**config.mk**
```make
export PLATFORM = ihp-sg13g2
export DESIGN_NAME = key_repeat
export DESIGN_NICKNAME = d
export VERILOG_FILES = /design/src/rtl/key_repeat.sv
export SDC_FILE = /design/constraint.sdc
export NUM_CORES = 1
export LEC_CHECK = 0
export ABC_AREA = 1
export BUFFER_PORTS_ARGS = -buffer_cell sg13g2_buf_4
export CAP_MARGIN = 20
export CORE_AREA = 20 20 83 86
export CTS_CLUSTER_DIAMETER = 40
export DETAILED_ROUTE_END_ITERATION = 12
export DIE_AREA = 0 0 103 106
export HOLD_SLACK_MARGIN = 0.03
export SKIP_LAST_GASP = 1
export SYNTH_ARGS = -nofsm -noshare
export SYNTH_HDL_FRONTEND = slang
export SYNTH_SLANG_ARGS = --single-unit
```
**constraint.sdc**
```tcl
create_clock -name clk -period 0.9 [get_ports clk]
set_clock_uncertainty 0.05 [all_clocks]
set_input_delay 0.09 -clock clk [delete_from_list [all_inputs] [get_ports clk]]
set_output_delay 0.09 -clock clk [all_outputs]
set_load 0.01 [all_outputs]
```
**src/rtl/key_repeat.sv**
```systemverilog
// key_repeat: debounced push-button with one-cycle increment strobes.
// Define KEY_REPEAT_AUTO_EN to enable HELD_WAIT -> HELD_REPEAT auto-repeat.
module key_repeat #(
  parameter int DEBOUNCE_CYCLES = 20,
  parameter int REPEAT_DELAY    = 500,
  parameter int REPEAT_PERIOD   = 100
) (
  input  logic clk,
  input  logic reset,
  input  logic key_n,
  input  logic enable,
  output logic pulse,
  output logic held,
  output logic repeat_active
);

  localparam int MAX_DR =
    (DEBOUNCE_CYCLES > REPEAT_DELAY) ?
    DEBOUNCE_CYCLES : REPEAT_DELAY;
  localparam int MAX_ALL =
    (MAX_DR > REPEAT_PERIOD) ?
    MAX_DR : REPEAT_PERIOD;
  localparam int CW = $clog2(MAX_ALL + 1);

  localparam logic [CW-1:0] DB_END =
    CW'(DEBOUNCE_CYCLES);
`ifdef KEY_REPEAT_AUTO_EN
  localparam logic [CW-1:0] RD_END =
    CW'(REPEAT_DELAY - 1);
  localparam logic [CW-1:0] RP_END =
    CW'(REPEAT_PERIOD - 1);
`endif

  typedef enum logic [2:0] {
    IDLE,
    PRESS_DB,
    HELD_WAIT,
    HELD_REPEAT,
    RELEASE_DB
  } state_t;

  state_t          state;
  state_t          state_nx;
  logic [CW-1:0]   cnt;
  logic [CW-1:0]   cnt_nx;
  logic [1:0]      sync;
  logic            pressed;
  logic            fire;

  assign pressed = ~sync[1];

  always_comb begin
    state_nx = state;
    cnt_nx   = cnt;
    fire     = 1'b0;
    unique case (state)
      IDLE: begin
        if (pressed) begin
          state_nx = PRESS_DB;
          cnt_nx   = CW'(1);
        end
      end
      PRESS_DB: begin
        if (!pressed) begin
          state_nx = IDLE;
          cnt_nx   = '0;
        end else if (cnt == DB_END) begin
          state_nx = HELD_WAIT;
          cnt_nx   = '0;
          fire     = 1'b1;
        end else begin
          cnt_nx = cnt + 1'b1;
        end
      end
      HELD_WAIT, HELD_REPEAT: begin
        if (!pressed) begin
          state_nx = RELEASE_DB;
          cnt_nx   = CW'(1);
        end
`ifdef KEY_REPEAT_AUTO_EN
        else if (cnt == ((state == HELD_WAIT) ?
                         RD_END : RP_END)) begin
          state_nx = HELD_REPEAT;
          cnt_nx   = '0;
          fire     = 1'b1;
        end else begin
          cnt_nx = cnt + 1'b1;
        end
`endif
      end
      RELEASE_DB: begin
        // a low here is a release glitch: resume holding, repeat timer restarts
        if (pressed) begin
          state_nx = HELD_WAIT;
          cnt_nx   = '0;
        end else if (cnt == DB_END) begin
          state_nx = IDLE;
          cnt_nx   = '0;
        end else begin
          cnt_nx = cnt + 1'b1;
        end
      end
      default: begin
        state_nx = IDLE;
        cnt_nx   = '0;
      end
    endcase
  end

  always_ff @(posedge clk) begin
    if (!reset) begin
      sync          <= 2'b11;
      state         <= IDLE;
      cnt           <= '0;
      pulse         <= 1'b0;
      held          <= 1'b0;
      repeat_active <= 1'b0;
    end else begin
      sync  <= {sync[0], key_n};
      state <= state_nx;
      cnt   <= cnt_nx;
      pulse <= fire & enable;
      held  <= (state_nx == HELD_WAIT) ||
               (state_nx == HELD_REPEAT) ||
               (state_nx == RELEASE_DB);
`ifdef KEY_REPEAT_AUTO_EN
      repeat_active <= (state_nx == HELD_REPEAT);
`else
      repeat_active <= 1'b0;
`endif
    end
  end

endmodule

```
; ---- Word-level counts from Yosys, hierarchy flattened
; Index checks and enable logic that the tools add are counted.
[word_totals]
mem_bits_ro = 0
elab_cells = 38
in_bits = 4
ff_bits = 16
out_inout_bits = 3
latch_bits = 0
mem_bits_rw = 0
n_memories = 0
[classes]
n_bitwise = 1
div_mod_pow = 0
n_eq_ne = 10
addsub = 1
shift = 0
reduce_logical = 5
order_cmp = 0
muxes = 16
multipliers = 0
[ops]
columns = operator, count
row1 = $mux W9, 5
row2 = $pmux W9 S4, 1
row3 = $mux W3, 6
row4 = $eq A3 B2 Y1 const B, 4
row5 = $pmux W3 S4, 1
row6 = $add A9 B1 Y9 const B, 1
row7 = $eq A9 B5 Y1 const B, 1
row8 = $eq A3 B3 Y1 const B, 2
row9 = $ne A2 B2 Y1 const B, 2
row10 = $eq A3 B1 Y1 const B, 1
row11 = $logic_not A3 Y1, 1
row12 = $mux W1, 3
row13 = $logic_or A1 B1 Y1, 2
row14 = $reduce_and A2 Y1, 1
row15 = $reduce_or A2 Y1, 1
row16 = $and A1 B1 Y1, 1

; ---- Longest topological paths before layout
; Gate-level depths: netlist of the first run.
[depth]
depth_word = 7
ltp_mapped = 10
mapped_depth_nobuf = 10

; ---- Worst setup path before layout of the first run
; Ideal clock, no wire load.
[synth_timing]
path_kind = register -> register
from = reg state[2]
to = reg cnt[8]
stages_incl_launch_ff = 8
period_less_slack_ns = 0.990
n_path_buf = 0
t_arrival_ns = 0.821
slack_ns = -0.090
path_cell_list = dfrbpq_1 -> inv_4 -> nand2_2 -> o21ai_1 -> o21ai_1 -> inv_2 -> nand2_1 -> nor2b_2
[synth_via]
elab_chain_len = 4
word_cells_on_any_way = 10
classes_between = eq/ne: 6 / mux: 1 / reduce/logical: 3
[synth_lines]
columns = element, line_no
row1 = start: declaration, 42  ; state_t state;
row2 = start signal: assignment, 120  ; state <= state_nx;
row3 = $eq A3 B2 Y1, 56  ; unique case (state)
row4 = $reduce_or A2 Y1, 56
row5 = $ne A2 B2 Y1 (no source line), --
row6 = $reduce_and A2 Y1 (no source line), --
row7 = end signal: assignment, 121  ; cnt <= cnt_nx;
row8 = end: declaration, 44  ; logic [CW-1:0] cnt;
; Several ways; a longest one is shown, not always the timed one.
; A chain may end at the register's enable or synchronous reset.

; ---- Worst setup path in the final report of the first run
[layout_timing]
from = reg cnt[2]
to = reg held
[layout_via]
elab_chain_len = 7
word_cells_on_any_way = 11
classes_between = eq/ne: 4 / mux: 5 / reduce/logical: 2
[layout_lines]
columns = element, line_no
row1 = $eq A9 B5 Y1 (*), "67, 96"
row2 = $mux W3 (on tied branches), "96, 67"
row3 = $mux W3 (on tied branches), "93, 64"
row4 = $pmux W3 S4 (*), 56
row5 = $eq A3 B2 Y1 (on tied branches), "123, 124"
row6 = $logic_or A1 B1 Y1, 123  ; held <= (state_nx == HELD_WAIT) ||
row7 = $logic_or A1 B1 Y1 (*), 124  ; (state_nx == HELD_REPEAT) ||
row8 = end signal: assignment, 123
row9 = end: declaration, 13  ; output logic held,
; Every way passes the cells marked *; elsewhere a longest branch is shown, timed or not.

==> out/metrics.csv, run 1 <==
metric;value;unit
synth_ff_type;dfrbpq_1;
fanout_violations;0;
vias;947;
outcome;complete, but fails checks;
p_sw_frac;0.1657;
syn_to_final_growth;50.51;%
start_util;0.4245;
core-area;3774;sq um
switchingPower;0.0002281;W
root_buffer;buf_2;
cp-start-kind;flop;
globalplace.congestion;0.4841;
wl_metal4;82;microns
path_clk_slew;0.06;ns
fin_area;2411;sq um
worstPathCellList;buf_2, inv_2, nor2_2, nand2_1, nor2b_1, nand2_2, nor2_2, nor2_2, nand2b_1, nand2_2, nand2_2;
finalPower;0.001377;W
crit_path_max_fanout;3;
hold_path_class;flop to flop;
maxSlewViolCount;0;
p_leak;93.97;nW
clk_latency;0.19;ns
synth_seq_cells;16;
dieArea;10920;sq um
synth_area_leaders;dfrbpq_1 (49%), nand2_1 (7.7%), nor2_1 (7.2%);
endpoint_kind;flop;
critPathBufInv;2;
io_buffers;5;
synth_seq_area_share;0.4892;
wl_metal2;1851;microns
grt_pass1_wl;5328;microns
tns;-1.475;ns
drtAntennaViolNets;0;
cap_violations;0;
rsz0062_at_grt;true;
synth.avg_cell_area;14.05;sq um
cts_sinks;16;
drt_pass1_iterations;4;
worst_slew_pin_slew;0.2308;ns
final_cells;191;
synth_top_area_frac;0.4892;
viasPerCell;4.958;
failed_checks;setup timing;
antennaDiodeCount;0;
powerDensity;570.9;nW/um^2
yosysTopAreaCell;dfrbpq_1;
yosysUniqueCellTypes;24;
wl;3182;microns
post_dp_cell_area;2092;sq um
combPwrFrac;0.064;
drc_errors;0;
fmax;961.3;MHz
cts_max_path_buffers;2;
dp_slack;-0.1204;ns
antenna_found_initial;0;
fin_crit_sh;1.156;
pin_count;7;
crit_path_max_incr_delay;0.21;ns
maxSlewHeadroom;0.9079;
h-tree-depth;2;
postLayoutSetupSlackWorst;-0.1402;ns
chipWidth;103;microns
grt_max_degree;7;
wl_per_cell;16.66;microns
ir_drop;4.801;mV
grt_pass1_vias;939;
netlist_instances;114;
criticalPathCategory;flop to flop;
clockPowerShare;0.234;
hpwlAfterDp;2286;microns
cts_buffers;5;
dr.first_iter.drc_count;37;
hold_viol_final;0;
synth_area;1602;sq um
seqPwrFrac;0.702;
crit_slowest_cell;dfrbpq_2;
yosysMostFrequentCell;nand2_1;
synth_common_cells;nand2_1 (17), dfrbpq_1 (16), nor2_1 (16), inv_1 (12), nor3_1 (10);
dieHeight;106;microns
grt_use_total;0.04470;
rows;16;
internal_power;0.001148;W
tapCellCount;0;
placed_cells;173;
grt_overflow_total;0;
cts_tree;done;
crit_required;0.92;ns
setup_viol;13;
ys_warn_count;1;
drive_gt1_frac;0.3298;
fin_crit;1.040;ns
fin_nets;194;
wl_metal3;1248;microns
arrival;1.06;ns
cp_top_family;simple AND/OR/NAND/NOR gates;
==> worst register-to-register path, stage by stage, from the launching register on <==
cell	delay [ns]
dfrbpq_2	0.21
buf_2	0.08
inv_2	0.03
nor2_2	0.06
nand2_1	0.05
nor2b_1	0.08
nand2_2	0.11
nor2_2	0.08
nor2_2	0.04
nand2b_1	0.04
nand2_2	0.06
nand2_2	0.03
==> registers in the layout (all words and copies together), names as in the netlist <==
name   count
pulse      1
state      3
sync       2
held       1
cnt        9
==> through the flow <==
stage | utilization | hold WS (ns)
after floorplan | - | 0.1368
after global placement | 0.5543 | 0.2057
after detailed placement | 0.5543 | 0.2041
after CTS | 0.6221 | 0.2312
after global routing | 0.6389 | 0.2564
final | 0.6389 | 0.2302
==> power by group through the flow <==
stage | Clock, W | Sequential [W] | Combinational, W
floorplan | 0 | 0.000980 | 0.0000370
global placement | 0 | 0.000980 | 0.0000667
detailed placement | 0 | 0.000980 | 0.0000680
CTS | 0.000334 | 0.000965 | 0.0000833
global route | 0.000364 | 0.000964 | 0.0000987
finish | 0.000323 | 0.000966 | 0.0000880
==> what timing repair did <==
action,4_1_cts,5_1_grt
hold endpoints to repair,5,0
hold buffers,3,0
pin swaps,6,9
resized for setup,21,15
setup buffers,6,3
endpoints found under the setup margin,13,14
==> logic make-up (layout without fill, tap and decap cells) <==
kind of cell    count (synthesis)  in the layout  synth area share
simple gates                   66             66            0.3499
flops                          16             16            0.4892
compound gates                 12             12           0.06795
other cells                     2             17          0.009060
buf+inv                        18             80           0.08381
==> cells in the final DEF, fill, tap and decap left out, types with 3 or more instances in the layout <==
cell and n:
buf_1 42, dlygate4sd3_1 3, o21ai_1 6, nor3_1 3, nand2_2 9, tiehi 16, nand3_1 6, inv_4 3
nor2_2 11, nor2_1 7, inv_1 10, nand2b_1 4, dfrbpq_2 7, a21oi_1 5, nor3_2 7, dfrbpq_1 9
nand2_1 10, buf_2 12, buf_4 6
==> worst paths after layout <==
path | startpoint | end | slack [ns] | cells past startpoint
worst max-delay path | cnt[2]$_SDFFE_PN0P_ | held$_SDFF_PN0_ | -0.14 | 11
worst min-delay path | sync[0]$_SDFF_PN1_ | sync[1]$_SDFF_PN1_ | 0.23 | 1
worst max register to register | cnt[2]$_SDFFE_PN0P_ | held$_SDFF_PN0_ | -0.14 | 11
worst min register to register | sync[0]$_SDFF_PN1_ | sync[1]$_SDFF_PN1_ | 0.23 | 1
==> layer usage <==
metal | part of all wire | global-route usage
Metal5 | 0 | 0
Metal4 | 0.026 | 0
Metal3 | 0.39 | 0.06155
Metal2 | 0.58 | 0.1274
==> area by class of cell <==
class	count	area (sq um)
Sequential cell	16	796.5
Multi-Input combinational cell	78	798.3
Timing Repair Buffer	56	506.2
Tie cell	17	123.4
Fill cell	219	1363
Inverter	16	119.8
Clock buffer	8	67.13
Note: power is estimated with default switching activity, not from simulation.
==> run 2, diff against run 1 <==
- BUFFER_PORTS_ARGS: -buffer_cell sg13g2_buf_4 -> -buffer_cell sg13g2_buf_2
- PLACE_DENSITY: not set -> 0.72
==> out/metrics.csv, run 2 (synthesized netlist as in run 1, its figures left out) <==
metric;value;unit
fin_nets;204;
p_sw_frac;0.1626;
largest_reg_flops;9;
worst_slew_pin_slew;0.2072;ns
grt_pass1_wl;5630;microns
h-tree-depth;2;
min_path_cells;2;
outcome;complete, but fails checks;
cap_violations;0;
rows;16;
dp_slack;-0.1414;ns
largest_register;cnt;
antenna_found_initial;0;
p_leak;92.39;nW
hold_path_class;input pin to flop;
crit_required;0.93;ns
chipWidth;103;microns
nFillCells;199;
critPathBufInv;1;
hold_viol_final;0;
top_regs;cnt (9), state (3), sync (2);
cts_buffers;5;
wl;3485;microns
maxSlewHeadroom;0.9173;
clockPowerShare;0.230;
switchingPower;0.0002232;W
fin_area;2491;sq um
failed_checks;setup timing;
cp_common_cell;nor2_2;
dieHeight;106;microns
dr.first_iter.drc_count;79;
globalplace.congestion;0.4735;
criticalPathCategory;flop to flop;
grt_use_total;0.04874;
reg2regPathDepth;7;
cts_sinks;16;
internal_power;0.001150;W
cp-start-kind;flop;
endpoint_kind;flop;
fmax;930.9;MHz
ir_drop;3.606;mV
arrival;1.10;ns
wl_per_cell;17.34;microns
combPwrFrac;0.067;
clk_latency;0.19;ns
drt_pass1_iterations;4;
postLayoutSetupSlackWorst;-0.1743;ns
crit_slowest_cell;dfrbpq_1;
vias;988;
post_dp_cell_area;2036;sq um
cts_max_path_buffers;2;
placed_cells;169;
cp_top_family;simple AND/OR/NAND/NOR gates;
drc_errors;0;
seqPwrFrac;0.703;
rsz0062_at_grt;true;
final_cells;201;
tapCellCount;0;
grt_pass1_vias;947;
powerDensity;551.3;nW/um^2
multi_input_area;829.2;sq um
final_cell_mix;buf_1 (53), buf_2 (16), tiehi (16), nor2_2 (13);
crit_path_max_fanout;2;
dieArea;10920;sq um
syn_to_final_growth;55.49;%
fin_crit_sh;1.194;
fanout_violations;0;
seqCellArea;794.7;sq um
pin_count;7;
worstPathCellList;nand3_1, nor2_2, nand2_2, buf_2, nor4_2, nor2_2, nor2_2;
hpwlAfterDp;2323;microns
cts_tree;done;
setup_viol;13;
viasPerCell;4.915;
maxSlewViolCount;0;
antennaDiodeCount;0;
grt_max_degree;9;
start_util;0.4245;
drtAntennaViolNets;0;
core-area;3774;sq um
root_buffer;buf_2;
final_common_cell;buf_1;
fin_crit;1.074;ns
crit_path_max_incr_delay;0.20;ns
io_buffers;5;
grt_overflow_total;0;
finalPower;0.001373;W
crit_cells;7;
drive_gt1_frac;0.3383;
path_clk_slew;0.05;ns
-- run 2: per-stage QoR --
stage / TNS (ns) / utilization / hold slack [ns]
after floorplan: -0.2899 / - / 0.1368
after global placement: -0.7767 / 0.5394 / 0.2037
after detailed placement: -1.189 / 0.5394 / 0.2099
after CTS: -0.9706 / 0.6274 / 0.05495
after global routing: -2.126 / 0.6601 / 0.04862
final: -1.298 / 0.6601 / 0.06203
-- run 2: path summary, 6_finish.rpt --
check	startpoint	end	slack, ns
max	cnt[2]$_SDFFE_PN0P_	cnt[7]$_SDFFE_PN0P_	-0.17
min	reset	sync[1]$_SDFF_PN1_	0.06
max reg2reg	cnt[2]$_SDFFE_PN0P_	cnt[7]$_SDFFE_PN0P_	-0.17
min reg2reg	sync[0]$_SDFF_PN1_	sync[1]$_SDFF_PN1_	0.23
-- run 2: layer usage --
metal / routed length [microns] / global-route usage
Metal5: 15 / 0
Metal4: 68 / 0
Metal3: 1191 / 0.05859
Metal2: 2210 / 0.1508
-- run 2: repair_timing --
item | CTS | global route
resized for setup | 24 | 17
cloned | 0 | 0
hold buffers | 2 | 0
setup endpoints to repair | 13 | 14
hold endpoints to repair | 2 | 0
pin swaps | 12 | 18
setup buffers | 16 | 9
-- run 2: cell type report --
class / count / share of cell area
timing repair buffer: 66 / 0.2236
tie: 17 / 0.04953
multi-input combinational: 78 / 0.3328
inverter: 16 / 0.04807
sequential: 16 / 0.3190
clock buffer: 8 / 0.02695
-- run 2: power by group through the flow --
stage	registers, W	logic, W	clock network (W)
2_1_floorplan	0.000980	0.0000370	0
3_3_place_gp	0.000980	0.0000607	0
3_5_place_dp	0.000980	0.0000625	0
4_1_cts	0.000965	0.0000805	0.000328
5_1_grt	0.000963	0.000101	0.000364
6_report	0.000966	0.0000920	0.000315
==> run 3, diff against run 2 <==
- CORE_AREA: 20 20 83 86 -> 18 18 81 84
- DIE_AREA: 0 0 103 106 -> 0 0 99 102
- REMOVE_ABC_BUFFERS: not set -> 1
==> out/metrics.csv, run 3 (synthesized netlist as in run 1, its figures left out) <==
metric;value;unit
worstPathCellList;nor2_2, nand2_2, o21ai_1, buf_2, o21ai_1, buf_4, nor3_1;
nFillCells;242;
critPathBufInv;2;
hold_path_class;input pin to flop;
viasPerCell;5.141;
min_path_cells;3;
root_buffer;buf_2;
dr.first_iter.drc_count;86;
dieArea;10100;sq um
maxSlewViolCount;0;
combPwrFrac;0.068;
post_dp_cell_area;2032;sq um
drtAntennaViolNets;0;
tns;-1.096;ns
final_common_cell;buf_1;
crit_path_max_incr_delay;0.22;ns
hpwlAfterDp;2292;microns
seqPwrFrac;0.728;
placed_cells;173;
postLayoutSetupSlackWorst;-0.1275;ns
grt_pass1_vias;998;
worst_slew_pin_slew;0.1475;ns
largest_register;cnt;
powerDensity;551.2;nW/um^2
outcome;complete, but fails checks;
fanout_violations;0;
fin_crit;1.028;ns
fin_area;2410;sq um
chipWidth;99;microns
p_leak;109.3;nW
clk_latency;0.19;ns
crit_path_max_fanout;5;
antennaDiodeCount;0;
grt_pass1_wl;5839;microns
wl_per_cell;18.68;microns
cp_top_family;simple AND/OR/NAND/NOR gates;
grt_overflow_total;0;
rsz0062_at_grt;true;
top_regs;cnt (9), state (3), sync (2);
tapCellCount;0;
cap_violations;0;
dieHeight;102;microns
utilization;0.6009;
cts_sinks;16;
syn_to_final_growth;50.40;%
p_sw_frac;0.1619;
crit_required;0.90;ns
internal_power;0.001113;W
cts_buffers;5;
grt_use_total;0.05476;
setup_viol;13;
endpoint_kind;flop;
crit_slowest_cell;dfrbpq_2;
criticalPathCategory;flop to flop;
largest_reg_flops;9;
arrival;1.03;ns
grt_max_degree;8;
ir_drop;3.828;mV
reg2regPathDepth;7;
wl;3568;microns
worstHoldStart;reset;
cp_common_cell;o21ai_1;
h-tree-depth;2;
final_cell_mix;buf_1 (44), tiehi (16), buf_2 (15), nand2_2 (12);
final_cells;191;
antenna_found_initial;0;
rows;17;
cts_max_path_buffers;2;
reg2reg_to;cnt[6]$_SDFFE_PN0P_;
pin_count;7;
reg2reg_slack;-0.13;ns
dp_slack;-0.2167;ns
maxSlewHeadroom;0.9412;
start_util;0.3995;
failed_checks;setup timing;
drive_gt1_frac;0.3613;
hold_viol_final;0;
path_clk_slew;0.05;ns
rr_startpoint;state[2]$_SDFF_PN0_;
globalplace.congestion;0.4528;
vias;982;
drt_pass1_iterations;4;
holdPathEnd;state[0]$_SDFF_PN0_;
fin_crit_sh;1.142;
fmax;973.2;MHz
drc_errors;0;
core-area;4010;sq um
clockPowerShare;0.204;
fin_nets;197;
cts_tree;done;
cp-start-kind;flop;
switchingPower;0.0002151;W
io_buffers;5;
-- run 3: metal layers --
layer | GRT usage | routed length (microns) | up-vias
Metal2 | 0.1566 | 2126 | 418
Metal5 | 0 | 0 | -
Metal4 | 0.008463 | 329 | 0
Metal1 | - | - | 515
Metal3 | 0.06466 | 1112 | 49
-- run 3: worst min-delay path: cells and delay by family --
kind                   cells  cell delay (ns)
buffers and inverters      1             0.10
AND/OR/NAND/NOR            1             0.06
AO/OA/AOI/OAI              1             0.03
-- run 3: metrics by stage --
step | hold slack [ns] | total power [W]
after floorplan | 0.1133 | 0.001008
after global placement | 0.2036 | 0.001034
after detailed placement | 0.2043 | 0.001036
after CTS | 0.05596 | 0.001331
after global routing | 0.04856 | 0.001384
final | 0.06390 | 0.001328
-- run 3: how the worst max path moves through the flow --
stage / startpoint / end / slack (ns) / depth (start not counted)
after floorplan: state[2]$_SDFF_PN0_ / cnt[8]$_SDFFE_PN0P_ / -0.09 / 7
after global placement: sync[1]$_SDFF_PN1_ / cnt[7]$_SDFFE_PN0P_ / -0.18 / 6
after detailed placement: state[2]$_SDFF_PN0_ / cnt[6]$_SDFFE_PN0P_ / -0.22 / 5
after CTS: cnt[2]$_SDFFE_PN0P_ / cnt[8]$_SDFFE_PN0P_ / -0.11 / 7
after global routing: state[2]$_SDFF_PN0_ / cnt[5]$_SDFFE_PN0P_ / -0.22 / 8
final: state[2]$_SDFF_PN0_ / cnt[6]$_SDFFE_PN0P_ / -0.13 / 7
-- run 3: power by group through the flow --
stage | Clock, W | Combinational (W) | Sequential (W)
2_1_floorplan | 0 | 0.0000303 | 0.000978
3_3_place_gp | 0 | 0.0000563 | 0.000978
3_5_place_dp | 0 | 0.0000582 | 0.000978
4_1_cts | 0.000284 | 0.0000810 | 0.000966
5_1_grt | 0.000319 | 0.000100 | 0.000965
6_report | 0.000270 | 0.0000904 | 0.000967
-- run 3: layout make-up --
cell class,instances,area [sq um],share of cell area
inverter,16,119.8,0.04970
tie,17,123.4,0.05120
timing repair buffer,59,504.4,0.2093
clock buffer,5,45.36,0.01883
sequential,16,798.3,0.3313
multi-input combinational,78,818.3,0.3396
-- run 3: what timing repair did --
action / CTS / global route
pin swaps: 9 / 12
endpoints found under the setup margin: 13 / 14
endpoints found under the hold margin: 2 / 0
setup buffers: 7 / 4
hold buffers: 2 / 0
resized for setup: 33 / 17
